$ cat src/rtl/x2c_bcnt_reader.sv
// x2c_bcnt_reader: pops one byte count per packet from the byte-count FIFO,
// pulls ceil(count/8) words from the data FIFO and presents them as a framed
// valid/ready stream (sop/eop/byte enables) through a 2-entry skid buffer.
//
// state | meaning
// IDLE  | waiting for a byte-count entry; rdreq follows !bcnt_empty
// LEN   | byte count on bcnt_q; validate and load the word counter
// DAT   | issuing data reads; leave once the eop word is accepted
module x2c_bcnt_reader #(
  parameter int DWIDTH    = 64,
  parameter int BCW       = 32,
  parameter int MAX_BYTES = 9600
) (
  input  logic              clk,
  input  logic              reset_,
  input  logic              bcnt_empty,
  output logic              bcnt_rdreq,
  input  logic [BCW-1:0]    bcnt_q,
  input  logic              data_empty,
  output logic              data_rdreq,
  input  logic [DWIDTH-1:0] data_q,
  output logic [DWIDTH-1:0] tx_data,
  output logic              tx_valid,
  input  logic              tx_ready,
  output logic              tx_sop,
  output logic              tx_eop,
  output logic [7:0]        tx_be,
  output logic              bcnt_err,
  output logic [15:0]       pkt_cnt
);

  localparam logic [15:0] MAX_LEN = 16'(MAX_BYTES);

  typedef enum logic [1:0] {ST_IDLE, ST_LEN, ST_DAT} state_t;

  typedef struct packed {
    logic [DWIDTH-1:0] data;
    logic              sop;
    logic              eop;
    logic [7:0]        be;
  } word_t;

  state_t      state_q, state_d;
  logic [13:0] words_left_q, words_left_d;
  logic [2:0]  rem_q, rem_d;
  logic        first_q, first_d;
  logic        inf_q, inf_d;
  logic        inf_sop_q, inf_sop_d;
  logic        inf_eop_q, inf_eop_d;
  logic [7:0]  inf_be_q, inf_be_d;
  word_t       buf_q [2];
  word_t       buf_d [2];
  logic [1:0]  occ_q, occ_d;
  logic [15:0] pkt_cnt_q, pkt_cnt_d;

  logic [15:0] len;
  logic [16:0] len_p7;
  logic        len_bad;
  logic [7:0]  last_be;
  word_t       arr_w;
  word_t       head;
  logic        pop;
  logic        room;
  logic        unused_bcnt_hi;

  // Upper half of the byte-count entry is reserved.
  assign unused_bcnt_hi = ^bcnt_q[BCW-1:16];

  assign len     = bcnt_q[15:0];
  assign len_p7  = {1'b0, len} + 17'd7;
  assign len_bad = (len == 16'd0) || (len > MAX_LEN);
  assign last_be = (rem_q == 3'd0) ? 8'hFF : ~(8'hFF << rem_q);
  assign pkt_cnt = pkt_cnt_q;

  // Head of the stream: oldest stored word, else the word arriving from the FIFO this cycle.
  always_comb begin
    arr_w    = {data_q, inf_sop_q, inf_eop_q, inf_be_q};
    head     = '0;
    if (occ_q != 2'd0) begin
      head = buf_q[0];
    end else if (inf_q) begin
      head = arr_w;
    end
    tx_valid = (occ_q != 2'd0) | inf_q;
    pop      = tx_valid & tx_ready;
    tx_data  = head.data;
    tx_sop   = head.sop;
    tx_eop   = head.eop;
    tx_be    = head.be;
    // Stored + arriving words after this cycle's pop must leave a slot for the next read.
    room     = ({1'b0, occ_q} + {2'b00, inf_q}) < (3'd2 + {2'b00, pop});
  end

  // Next-state logic, FIFO read requests and word tagging.
  always_comb begin
    state_d      = state_q;
    words_left_d = words_left_q;
    rem_d        = rem_q;
    first_d      = first_q;
    inf_d        = 1'b0;
    inf_sop_d    = inf_sop_q;
    inf_eop_d    = inf_eop_q;
    inf_be_d     = inf_be_q;
    pkt_cnt_d    = pkt_cnt_q;
    bcnt_rdreq   = 1'b0;
    data_rdreq   = 1'b0;
    bcnt_err     = 1'b0;

    case (state_q)
      ST_IDLE: begin
        if (!bcnt_empty && reset_) begin
          bcnt_rdreq = 1'b1;
          state_d    = ST_LEN;
        end
      end
      ST_LEN: begin
        if (len_bad) begin
          bcnt_err = 1'b1;
          state_d  = ST_IDLE;
        end else begin
          words_left_d = len_p7[16:3];
          rem_d        = len[2:0];
          first_d      = 1'b1;
          state_d      = ST_DAT;
        end
      end
      ST_DAT: begin
        if ((words_left_q != 14'd0) && !data_empty && room && reset_) begin
          data_rdreq   = 1'b1;
          words_left_d = words_left_q - 14'd1;
          first_d      = 1'b0;
          inf_d        = 1'b1;
          inf_sop_d    = first_q;
          inf_eop_d    = (words_left_q == 14'd1);
          inf_be_d     = (words_left_q == 14'd1) ? last_be : 8'hFF;
        end
        if ((words_left_q == 14'd0) && pop && head.eop) begin
          state_d = ST_IDLE;
        end
      end
      default: state_d = ST_IDLE;
    endcase

    if (pop && head.eop) begin
      pkt_cnt_d = pkt_cnt_q + 16'd1;
    end
  end

  // Skid buffer: pop from the head, then append the arriving word unless it was consumed directly.
  always_comb begin
    logic [1:0] occ_tmp;
    buf_d   = buf_q;
    occ_tmp = occ_q;
    if (pop && (occ_q != 2'd0)) begin
      buf_d[0] = buf_q[1];
      occ_tmp  = occ_q - 2'd1;
    end
    if (inf_q && !(pop && (occ_q == 2'd0))) begin
      buf_d[occ_tmp[0]] = arr_w;
      occ_tmp           = occ_tmp + 2'd1;
    end
    occ_d = occ_tmp;
  end

  // State and datapath registers with synchronous active-low reset.
  always_ff @(posedge clk) begin
    if (!reset_) begin
      state_q      <= ST_IDLE;
      words_left_q <= '0;
      rem_q        <= '0;
      first_q      <= 1'b0;
      inf_q        <= 1'b0;
      inf_sop_q    <= 1'b0;
      inf_eop_q    <= 1'b0;
      inf_be_q     <= '0;
      buf_q        <= '{default: '0};
      occ_q        <= '0;
      pkt_cnt_q    <= '0;
    end else begin
      state_q      <= state_d;
      words_left_q <= words_left_d;
      rem_q        <= rem_d;
      first_q      <= first_d;
      inf_q        <= inf_d;
      inf_sop_q    <= inf_sop_d;
      inf_eop_q    <= inf_eop_d;
      inf_be_q     <= inf_be_d;
      buf_q        <= buf_d;
      occ_q        <= occ_d;
      pkt_cnt_q    <= pkt_cnt_d;
    end
  end

endmodule

$ cat config.mk
export PLATFORM = ihp-sg13g2
export DESIGN_NAME = x2c_bcnt_reader
export DESIGN_NICKNAME = d
export VERILOG_FILES = /design/src/rtl/x2c_bcnt_reader.sv
export SDC_FILE = /design/constraint.sdc
export NUM_CORES = 1
export LEC_CHECK = 0
export BUFFER_PORTS_ARGS = -buffer_cell sg13g2_buf_1
export CORE_MARGIN = 18
export CORE_UTILIZATION = 58
export CTS_CLUSTER_SIZE = 8
export DETAILED_ROUTE_END_ITERATION = 10
export GPL_ROUTABILITY_DRIVEN = 0
export PLACE_DENSITY = 0.83
export SLEW_MARGIN = 5
export SYNTH_ARGS = -nofsm -noshare
export SYNTH_HDL_FRONTEND = slang
export SYNTH_SLANG_ARGS = --single-unit
$ cat constraint.sdc
create_clock -name clk -period 2.82 [get_ports clk]
set_input_delay 0.564 -clock clk [delete_from_list [all_inputs] [get_ports clk]]
set_output_delay 0.564 -clock clk [all_outputs]
set_load 0.02 [all_outputs]
==> impl_summary.log, run 1 <==
[metrics] # IOs: slightly below 200
[metrics] cells taking the most area after synthesis: dfrbpq_1 49%, nand2_1 15%, o21ai_1 8.4%, a21oi_1 4.6%, nand3_1 4.0%
[metrics] highest achievable clock rate: between 0.4 and 0.5 GHz
[metrics] Critical Setup Path Class: register to output port
[metrics] Antenna diodes: 0
[metrics] Warnings, synthesis: 1
[metrics] combinational power share: about 2.7%
[metrics] DP HPWL: around 30,000 microns
[metrics] drt drc: 0
[metrics] Metal2 track demand over resource: between 20 and 30%
[metrics] htree depth: 5
[metrics] final critical path time including I/O delays and setup: 2350 ps
[metrics] count of input and output buffers: around 180
[metrics] flip-flop cell with the highest count after synthesis: dfrbpq_1
[metrics] clock slew at reported path FFs: 30 ps
[metrics] Tcrit/Tclk final: a little over four fifths
[metrics] Crit path required time: ~2300 ps
[metrics] P&R area growth vs syn: 22.8%
[metrics] cell-internal power: around 5500 uW
[metrics] overall overflow remaining after global route: 0
[metrics] via/cell ratio: 5.52
[metrics] vertical extent of the die: around 220 microns
[metrics] clock root buffer: buf_8
[metrics] max_slew headroom: 78.7%
[metrics] RSZ-0062 raised after global routing: false
[metrics] number of max-cap violations: 0
[metrics] maximum vdd ir drop: around 4 mV
[metrics] proportion of netlist area held by the largest area contributor: around 49%
[metrics] Netlist cell types: 31
[metrics] first-pass GRT wire length: 62,300 microns
[metrics] cell types with the highest counts after synthesis: 402 x nand2_1, 197 x dfrbpq_1, 185 x o21ai_1
[metrics] largest net degree at the start of global routing: 17
[metrics] failing checks: max-fanout violations
[metrics] total die area: about 49,000 sq um
[metrics] total routed wire length on the Metal2 layer: 21,700 microns
[metrics] aggregate negative setup slack: 0 ps
[metrics] clock tree from TritonCTS: built
[metrics] switching part of the total power: roughly 15%
[metrics] setup fix buffers added after clock tree synthesis: 0
[metrics] cell with the most instances after synthesis: nand2_1
[metrics] # setup viols final: 0
[metrics] number of global-route vias before repair: between 10,000 and 15,000
[metrics] core area: between 30,000 and 40,000 sq um
[metrics] horizontal die dimension: 221 microns
[metrics] final instance count without filler cells: 1,886
[metrics] most area-hungry cell type in the Yosys netlist: dfrbpq_1
[metrics] global routing Metal4 resource utilization: less than 1%
[metrics] type of the tightest min-delay check: register to register
[metrics] total count of max-transition violations in the final report: 0
[metrics] average detailed-routed wire length per instance: approximately 20 microns
[metrics] Resized cells post-CTS: 0
[metrics] final worst-path setup slack: 466 ps
[metrics] leakage power figure: approximately 0.69 uW
[metrics] post-synthesis sequential area ratio: between 40 and 50%
[metrics] outcome: complete, but fails checks
[metrics] per-instance average area after synthesis: 14.1 sq um
[metrics] total wire length after detailed routing: slightly below 40,000 microns
[metrics] routed wire length on Metal4: between 1000 and 1500 microns
[metrics] Post-layout nets: 1,984
[metrics] Detail Route Antenna Nets: 0
[metrics] routed via count: approximately 10,000
[metrics] pin slew with the least headroom to its limit: 535 ps
[metrics] post-synthesis instance total: between 1,000 and 1,500
[metrics] count of hold-fix buffers inserted at cts: 0
[metrics] busiest layer in global routing: Metal2
[metrics] amount of wire on Metal3 after detailed routing: 15,800 microns
[metrics] endpoints failing hold: 0
[metrics] number of well-tap cells placed: 0
[metrics] flip-flop and latch count after synthesis: a little under 200
[metrics] number of buffers between clock root and the deepest sink: 3
[metrics] startpoint class of the critical path: register
[metrics] pre-CTS setup slack: a little over 600 ps
[metrics] power density relative to cell area: between 200 and 300 nW/um^2
[metrics] ratio of cells with drive above 1 in the final layout: ~3.7%
[metrics] type of destination of the critical path: output port
[metrics] mapped cell area: between 15,000 and 20,000 sq um
[metrics] Iter 0 DRT Violations: 550
[metrics] CTS sink cnt: 197
[metrics] effective utilization at floorplan: about 59%
[metrics] number of core rows: 48
[metrics] TritonCTS buffer count: between 40 and 50
[metrics] CP Data Arrival Time: about 1800 ps
[metrics] number of max-fanout violations in the final report: 1
[metrics] Clock Skew: 8.96 ps
[metrics] routing usage on Metal3: around 15%
[metrics] biggest fanout along the worst timing path: 8
[metrics] share of total power in sequential cells: between 50 and 60%
[metrics] Clk pwr share: 38.9%
[metrics] switching power: ~970 uW
[metrics] detailed-routing iteration count for the pre-antenna-repair pass: 4
[metrics] antenna violations before repair: 0
[metrics] gr usage total: 10.5%
[metrics] source-to-sink clock delay at the later pin of the worst-skew pair: about 370 ps
[metrics] Placed Cells: about 1,800
[cell type report]
class	count	area, sq um
tie cells	197	1430
multi-input cells	1076	9140
clock inverters	5	27.2
fillers	1627	9100
repair buffers	344	2570
flip-flops and latches	197	9650
inverters	18	103
clock buffers	49	1500
[kinds of logic after synthesis]
family / share of synthesized area [%]
AOI/OAI and AO/OA: 13.6
xor gates and xnor gates: 1.82
buffers and inverters: 5.46
DFF: 48.5
other: 0.0365
and+or+nand+nor: 30.5
[state kept, by name, indices dropped and copies added, names as in the netlist]
signal        cells
inf_eop_q         1
state_q           2
words_left_q     14
buf_q           148
pkt_cnt          16
first_q           1
rem_q             3
inf_sop_q         1
occ_q             2
inf_q             1
inf_be_q          8
[metal layers]
layer / share of wire [%] / vias to the layer above
Metal1: - / 5566
Metal2: 56 / 4573
Metal3: 41 / 279
Metal4: 3.5 / 2
Metal5: 0.010 / -
[metrics by stage]
| stage | cell area [sq um] | power, uW | util [%] | hold slack [ps] |
|---|---|---|---|---|
| after floorplan | 21300 | 3930 | - | 272 |
| after global placement | 22900 | 3990 | 68.3 | 284 |
| after detailed placement | 22900 | 4000 | 68.3 | 296 |
| after CTS | 24400 | 6510 | 72.8 | 305 |
| after global routing | 24400 | 6650 | 72.8 | 308 |
| final | 24400 | 6500 | 72.8 | 300 |
[power groups by stage]
stage                     clock network, uW  logic [uW]  registers (uW)
final                                  2530         172            3800
after detailed placement                  0         165            3830
after global placement                    0         163            3830
after global routing                   2660         194            3790
after CTS                              2550         166            3800
after floorplan                           0        97.0            3830
[worst max-delay path, stage by stage, from the launching register on]
cell,delay [ps]
dfrbpq_1,250
or2_1,200
buf_1,250
buf_1,200
buf_1,130
buf_1,150
o21ai_1,100
buf_1,140
[cells in the final DEF (no fill, tap or decap), types with 15 or more instances in the layout]
cell	n
a21oi_1	101
buf_1	329
buf_16	16
buf_8	35
dfrbpq_1	197
inv_1	22
nand2_1	402
nand2b_1	81
nand3_1	87
nand4_1	15
nor2_1	107
nor3_1	17
o21ai_1	185
tiehi	197
xnor2_1	19
[worst paths after layout]
path / from / end / slack, ps / cells past startpoint
worst min register to register: buf_q[7]$_SDFFE_PN0P_ / buf_q[7]$_SDFFE_PN0P_ / 300 / 2
worst max register to register: occ_q[1]$_SDFF_PN0_ / buf_q[128]$_SDFF_PN0_ / 1010 / 10
worst min-delay path: buf_q[7]$_SDFFE_PN0P_ / buf_q[7]$_SDFFE_PN0P_ / 300 / 2
worst max-delay path: occ_q[1]$_SDFF_PN0_ / tx_data[44] / 470 / 7
Power figures use the tool's default switching activity.
==> run 2: changes to the inputs <==
CORE_UTILIZATION = 57   (was 58)
PLACE_DENSITY = 0.82   (was 0.83)
clock period = 2.25 ns   (was 2.82 ns; I/O delays follow)
==> run 2 against run 1 <==
Net effect: largest power group unchanged; critical path depth increased by 1; highest routed layer unchanged; cell area hardly changed; sequential power up 25%; largest cell class unchanged; combinational power rose by 26%; die area is 1.5% higher; the run still ends with max-fanout violations unresolved; clock skew hardly changed.
==> impl_summary.log, run 2 (synthesized netlist as in run 1, its figures left out) <==
[metrics] detailed-routing iteration count for the pre-antenna-repair pass: 5 (+1)
[metrics] RR Endpoint: pkt_cnt[13]$_SDFFE_PN0P_
[metrics] highest achievable clock rate: roughly 0.48 GHz
[metrics] overall overflow remaining after global route: 0 (unchanged)
[metrics] Detail Route Antenna Nets: 0 (unchanged)
[metrics] drt drc: 0 (unchanged)
[metrics] worst hold path depth: 2 (unchanged)
[metrics] hold-critical path endpoint: state_q[0]$_SDFFE_PN0P_
[metrics] type of destination of the critical path: output port
[metrics] CTS sink cnt: 197 (unchanged)
[metrics] number of max-fanout violations in the final report: 1 (unchanged)
[metrics] top library cells by usage in the layout, fill and taps aside: 402 x nand2_1, 338 x buf_1, 197 x dfrbpq_1, 197 x tiehi, 185 x o21ai_1
[metrics] vertical extent of the die: 223 microns (+0.73%)
[metrics] switching power: 1220 uW (+26%)
[metrics] power density relative to cell area: 334 nW/um^2 (+26%)
[metrics] Clock Skew: 9.13 ps (+0.166 ps)
[metrics] routing usage on Metal3: 15.7% (+0.52 points)
[metrics] # setup viols final: 0 (unchanged)
[metrics] global routing Metal4 resource utilization: 0.0355% (-0.046 points)
[metrics] number of well-tap cells placed: 0 (unchanged)
[metrics] area of the multi-input gates: 9140 sq um (about the same)
[metrics] average detailed-routed wire length per instance: 20.5 microns (-0.31%)
[metrics] gr usage total: 10.4% (-0.090 points)
[metrics] TritonCTS buffer count: 49 (unchanged)
[metrics] cell breakdown of the critical path: or2_2, buf_4, buf_1, buf_1, buf_1, nand2_1, o21ai_1, buf_1
[metrics] max_slew headroom: 82.3% (+3.6 points)
[metrics] total die area: 49,600 sq um (+1.5%)
[metrics] Post-layout nets: 1,986 (+0.10%)
[metrics] final instance count without filler cells: 1,888 (+0.11%)
[metrics] maximum vdd ir drop: 5.34 mV (+34%)
[metrics] clock tree from TritonCTS: built
[metrics] P&R area growth vs syn: 22.7% (about the same)
[metrics] total wire length after detailed routing: 38,800 microns (-0.21%)
[metrics] count of input and output buffers: 178 (unchanged)
[metrics] leakage power figure: 0.746 uW (+8.1%)
[metrics] pin slew with the least headroom to its limit: 445 ps (-90.1 ps)
[metrics] most frequent standard cell in the layout excluding fill and tap cells: nand2_1
[metrics] number of max-cap violations: 0 (unchanged)
[metrics] Tcrit/Tclk final: just over 90%
[metrics] fill cell instance count of the final layout: 1,698 (+4.4%)
[metrics] worst-path cell with the longest stage delay: dfrbpq_1
[metrics] outcome: complete, but fails checks
[metrics] worst setup slack for register-to-register paths: 540 ps (-470 ps)
[metrics] first-pass GRT wire length: 62,700 microns (+0.52%)
[metrics] combinational power share: 2.7% (about the same)
[metrics] Metal2 track demand over resource: 27.0% (-1.0 points)
[metrics] clock root buffer: buf_8
[metrics] endpoints failing hold: 0 (unchanged)
[metrics] number of buffers between clock root and the deepest sink: 3 (unchanged)
[metrics] number of global-route vias before repair: 10,300 (+1.3%)
[metrics] RSZ-0062 raised after global routing: false
[metrics] register ranked first by flip-flop count: buf_q
[metrics] busiest layer in global routing: Metal2
[metrics] clock slew at reported path FFs: 30 ps (about the same)
[metrics] DP HPWL: 30,800 microns (+1.2%)
[metrics] stage delay of the slowest cell on the critical path: 250 ps (about the same)
[metrics] cell-internal power: 6930 uW (+25%)
[metrics] htree depth: 5 (unchanged)
[metrics] core area: 34,500 sq um (+2.9%)
[metrics] total count of max-transition violations in the final report: 0 (unchanged)
[metrics] worst reg2reg path depth: 8 (-2)
[metrics] Sequential cell area: 9650 sq um (unchanged)
[metrics] effective utilization at floorplan: 57.6% (-1.7 points)
[metrics] via/cell ratio: 5.47 (-0.99%)
[metrics] CP Data Arrival Time: 1630 ps (-160 ps)
[metrics] Critical Setup Path Class: register to output port
[metrics] source-to-sink clock delay at the later pin of the worst-skew pair: 370 ps (about the same)
[metrics] type of the tightest min-delay check: input pin to register
[metrics] beginning of the worst hold path: bcnt_empty
[metrics] number of flip-flops in the largest register: 148 (unchanged)
[metrics] ratio of cells with drive above 1 in the final layout: 3.39% (-0.32 points)
[metrics] horizontal die dimension: 223 microns (+0.73%)
[metrics] start of the worst register-to-register path: occ_q[1]$_SDFF_PN0_
[metrics] aggregate negative setup slack: 0 ps (unchanged)
[metrics] failing checks: max-fanout violations
[metrics] pre-CTS setup slack: 347 ps (-267 ps)
[metrics] final critical path time including I/O delays and setup: ~2100 ps
[metrics] number of core rows: 49 (+2.1%)
[metrics] share of total power in sequential cells: 58.4% (about the same)
[metrics] Iter 0 DRT Violations: 459 (-17%)
[metrics] routed via count: 10,300 (-0.88%)
[metrics] Placed Cells: 1,832 (unchanged)
[metrics] Crit path required time: 1800 ps (-460 ps)
[metrics] Clk pwr share: 39.0% (about the same)
[metrics] switching part of the total power: 15.0% (+0.085 points)
[metrics] largest net degree at the start of global routing: 17 (unchanged)
[metrics] startpoint class of the critical path: register
[metrics] final worst-path setup slack: 171 ps (-295 ps)
[metrics] # IOs: 195 (unchanged)
[metrics] Antenna diodes: 0 (unchanged)
[metrics] most common cell type on the critical path: buf_1
[metrics] biggest fanout along the worst timing path: 8 (unchanged)
[metrics] antenna violations before repair: 0 (unchanged)
run 2: changes by cell type in the layout (fill, tap and decap cells not counted):
cell | previous run | this run
buf_4 | 3 | 1
or2_2 | 0 | 1
or2_1 | 5 | 4
buf_1 | 329 | 338
buf_2 | 10 | 6
buf_8 | 35 | 34
run 2: routing by layer:
| layer | part of all wire (%) | routed length, microns | up-vias |
|---|---|---|---|
| Metal1 | - | - | 5560 |
| Metal2 | 56 | 21600 | 4576 |
| Metal3 | 42 | 16200 | 190 |
| Metal4 | 2.6 | 1000 | 2 |
| Metal5 | 0.015 | 6 | - |
run 2: timing repair:
item / in CTS / in global routing
setup buffers: 0 / 2
gates resized for setup: 0 / 2
hold buffers: 0 / 0
endpoints found under the hold margin: 0 / 0
endpoints found under the setup margin: 0 / 15
run 2: worst max-delay path, delay by kind of cell, from the launching register on:
kind,cells,cell delay [ps]
simple gates,2,250
flops,1,250
compound gates,1,50
buf+inv,5,710
run 2: layout make-up:
| type | instances | area share (%) |
|---|---|---|
| clock inverter | 5 | 0.112 |
| timing repair buffer | 346 | 10.4 |
| sequential | 197 | 39.5 |
| clock buffer | 49 | 6.16 |
| inverter | 18 | 0.424 |
| tie | 197 | 5.86 |
| multi-input combinational | 1076 | 37.5 |
run 2: power groups by stage:
| stage | registers [uW] | clock network (uW) | logic (uW) |
|---|---|---|---|
| final | 4760 | 3180 | 217 |
| after global routing | 4750 | 3360 | 245 |
| after CTS | 4760 | 3210 | 209 |
| after detailed placement | 4800 | 0 | 208 |
| after global placement | 4800 | 0 | 204 |
| after floorplan | 4800 | 0 | 122 |
run 2: how the worst max path moves through the flow:
stage	startpoint	cells past startpoint	to	slack, ps
final	occ_q[1]$_SDFF_PN0_	8	tx_data[6]	170
after global routing	occ_q[1]$_SDFF_PN0_	8	tx_data[4]	0.7
after CTS	occ_q[1]$_SDFF_PN0_	8	tx_data[35]	60
after detailed placement	tx_ready	9	buf_q[102]$_SDFF_PN0_	350
after global placement	bcnt_q[2]	9	words_left_q[10]$_SDFFE_PN0P_	400
after floorplan	bcnt_q[7]	6	bcnt_err	650
run 2: through the flow:
stage	instance area (sq um)	hold WS, ps	total power (uW)	utilization (%)
2_1_floorplan	21300	272	4920	-
4_1_cts	24400	197	8180	70.7
5_1_grt	24400	198	8360	70.7
6_report	24400	217	8150	70.7
3_3_place_gp	22800	286	5000	66.2
3_5_place_dp	22900	294	5010	66.3
==> run 3: changes to the inputs <==
CAP_MARGIN = 20   (was unset)
CORE_UTILIZATION = 58   (was 57)
PLACE_DENSITY = 0.83   (was 0.82)
clock period = 2.6 ns   (was 2.25 ns; I/O delays follow)
==> run 3 against run 2 <==
Net effect: the run still ends with max-fanout violations unresolved; sequential power shrank 13%; utilization up 1.9 points; final cell count fell by 0.42%; count of clock-buffer cells in the layout is the same; wire length is 0.24% higher; combinational power shrank 14%; register-to-register slack improved by 270 ps.
==> impl_summary.log, run 3 (synthesized netlist as in run 1, its figures left out) <==
[metrics] fill cell instance count of the final layout: 1,625 (-4.3%)
[metrics] CP Data Arrival Time: 1770 ps (+140 ps)
[metrics] CP top delay family: buffers and inverters
[metrics] total wire length after detailed routing: 38,900 microns (+0.24%)
[metrics] top library cells by usage in the layout, fill and taps aside: 402 x nand2_1, 326 x buf_1, 197 x dfrbpq_1, 197 x tiehi, 185 x o21ai_1
[metrics] number of global-route vias before repair: 10,200 (-0.65%)
[metrics] share of total power in sequential cells: 58.5% (about the same)
[metrics] htree depth: 5 (unchanged)
[metrics] via/cell ratio: 5.49 (+0.35%)
[metrics] aggregate negative setup slack: 0 ps (unchanged)
[metrics] overall overflow remaining after global route: 0 (unchanged)
[metrics] pre-CTS setup slack: 491 ps (+143 ps)
[metrics] Critical Setup Path Class: register to output port
[metrics] number of buffers between clock root and the deepest sink: 3 (unchanged)
[metrics] number of max-fanout violations in the final report: 1 (unchanged)
[metrics] power density relative to cell area: 289 nW/um^2 (-13%)
[metrics] cell-internal power: 5990 uW (-13%)
[metrics] most frequent standard cell in the layout excluding fill and tap cells: nand2_1
[metrics] register ranked first by flip-flop count: buf_q
[metrics] max_slew headroom: 84.9% (+2.6 points)
[metrics] area of the multi-input gates: 9140 sq um (about the same)
[metrics] worst hold slack: 292 ps (+74.6 ps)
[metrics] number of well-tap cells placed: 0 (unchanged)
[metrics] ratio of cells with drive above 1 in the final layout: 3.56% (+0.17 points)
[metrics] cell breakdown of the critical path: or2_1, buf_2, buf_1, buf_1, buf_1, nand2_1, o21ai_1, buf_1
[metrics] failing checks: max-fanout violations
[metrics] routed via count: 10,300 (-0.077%)
[metrics] final critical path time including I/O delays and setup: approximately 2300 ps
[metrics] effective utilization at floorplan: 59.3% (+1.7 points)
[metrics] antenna violations before repair: 0 (unchanged)
[metrics] clock root buffer: buf_8
[metrics] biggest fanout along the worst timing path: 8 (unchanged)
[metrics] CTS sink cnt: 197 (unchanged)
[metrics] # setup viols final: 0 (unchanged)
[metrics] stage delay of the slowest cell on the critical path: 250 ps (about the same)
[metrics] count of input and output buffers: 178 (unchanged)
[metrics] setup fix buffers added after clock tree synthesis: 0 (unchanged)
[metrics] count of hold-fix buffers inserted at cts: 0 (unchanged)
[metrics] Antenna diodes: 0 (unchanged)
[metrics] RSZ-0062 raised after global routing: false
[metrics] average detailed-routed wire length per instance: 20.7 microns (+0.67%)
[metrics] largest net degree at the start of global routing: 17 (unchanged)
[metrics] switching power: 1050 uW (-14%)
[metrics] pin slew with the least headroom to its limit: 379 ps (-65.7 ps)
[metrics] detailed-routing iteration count for the pre-antenna-repair pass: 5 (unchanged)
[metrics] clock tree from TritonCTS: built
[metrics] Iter 0 DRT Violations: 572 (+25%)
[metrics] Clk pwr share: 38.9% (about the same)
[metrics] vertical extent of the die: 221 microns (-0.73%)
[metrics] combinational power share: 2.7% (about the same)
[metrics] leakage power figure: 0.690 uW (-7.5%)
[metrics] Tcrit/Tclk final: 88.2%
[metrics] number of flip-flops in the largest register: 148 (unchanged)
[metrics] total die area: 48,900 sq um (-1.4%)
[metrics] outcome: complete, but fails checks
[metrics] clock slew at reported path FFs: 30 ps (about the same)
[metrics] Post-layout nets: 1,978 (-0.40%)
[metrics] Crit path required time: 2080 ps (+280 ps)
[metrics] worst-path cell with the longest stage delay: dfrbpq_1
[metrics] TritonCTS buffer count: 49 (unchanged)
[metrics] highest achievable clock rate: 0.436 GHz
[metrics] maximum vdd ir drop: 23.5 mV (+340%)
[metrics] horizontal die dimension: 221 microns (-0.73%)
[metrics] total count of max-transition violations in the final report: 0 (unchanged)
[metrics] endpoints failing hold: 0 (unchanged)
[metrics] drt drc: 0 (unchanged)
[metrics] core area: 33,500 sq um (-2.8%)
[metrics] type of the tightest min-delay check: input pin to register
[metrics] P&R area growth vs syn: 22.4%
[metrics] final worst-path setup slack: 306 ps (+135 ps)
[metrics] switching part of the total power: 14.8% (-0.14 points)
[metrics] most common cell type on the critical path: buf_1
[metrics] startpoint class of the critical path: register
[metrics] Clock Skew: 9.20 ps (+0.0735 ps)
[metrics] source-to-sink clock delay at the later pin of the worst-skew pair: 370 ps (about the same)
[metrics] number of max-cap violations: 0 (unchanged)
[metrics] Detail Route Antenna Nets: 0 (unchanged)
[metrics] number of buffer and inverter stages on the critical path: 5 (unchanged)
[metrics] gr usage total: 10.5% (+0.16 points)
[metrics] first-pass GRT wire length: 62,700 microns (about the same)
[metrics] number of core rows: 48 (-2.0%)
[metrics] type of destination of the critical path: output port
[metrics] Resized cells post-CTS: 0 (unchanged)
[metrics] DP HPWL: 30,900 microns (+0.19%)
[metrics] Sequential cell area: 9650 sq um (unchanged)
[metrics] # IOs: 195 (unchanged)
==> run 3: changes by cell type in the layout (fill, tap and decap cells not counted), sizes merged <==
cell  previous run  this run
buf            395       387
==> run 3: final cells by class <==
type / count / share of cell area (%)
Timing Repair Buffer: 338 / 10.2
Multi-Input combinational cell: 1076 / 37.5
Inverter: 18 / 0.425
Clock buffer: 49 / 6.18
Sequential cell: 197 / 39.6
Clock inverter: 5 / 0.112
Tie cell: 197 / 5.87
==> run 3: metrics by stage <==
step	std cells	util, %	instance area [sq um]	power (uW)
after floorplan	1610	-	21300	4260
after global placement	1826	68.0	22800	4330
after detailed placement	1826	68.0	22800	4330
after CTS	1880	72.6	24300	7060
after global routing	1880	72.6	24300	7220
final	1880	72.6	24300	7040
==> run 3: path summary, 6_finish.rpt <==
check | start | end | slack, ps | depth (start not counted)
worst min register to register | buf_q[52]$_SDFFE_PN0P_ | buf_q[52]$_SDFFE_PN0P_ | 300 | 2
worst max-delay path | occ_q[1]$_SDFF_PN0_ | tx_data[40] | 310 | 8
worst max register to register | occ_q[1]$_SDFF_PN0_ | buf_q[119]$_SDFF_PN0_ | 810 | 10
worst min-delay path | bcnt_empty | state_q[0]$_SDFFE_PN0P_ | 290 | 2
==> run 3: per-layer routing <==
| layer | GRT usage, % | up-vias | part of all wire (%) | wire length (microns) |
|---|---|---|---|---|
| Metal1 | - | 5550 | - | - |
| Metal2 | 28.4 | 4548 | 57 | 22000 |
| Metal3 | 15.2 | 222 | 40 | 15700 |
| Metal4 | 0 | 0 | 3.0 | 1180 |
| Metal5 | 0 | - | 0 | 0 |
==> run 3: power by group through the flow <==
stage	Combinational (uW)	Sequential, uW	Clock [uW]
detailed placement	179	4150	0
global placement	176	4150	0
floorplan	105	4150	0
global route	211	4120	2890
CTS	180	4120	2760
finish	187	4120	2740
==> run 3: worst register-to-register path: stages (launching register included) <==
cell	delay, ps
dfrbpq_1	250
or2_1	210
buf_2	190
and2_1	210
buf_1	180
buf_1	190
buf_1	190
nand2_1	90
nand3_1	60
o21ai_1	50
nor2_1	50
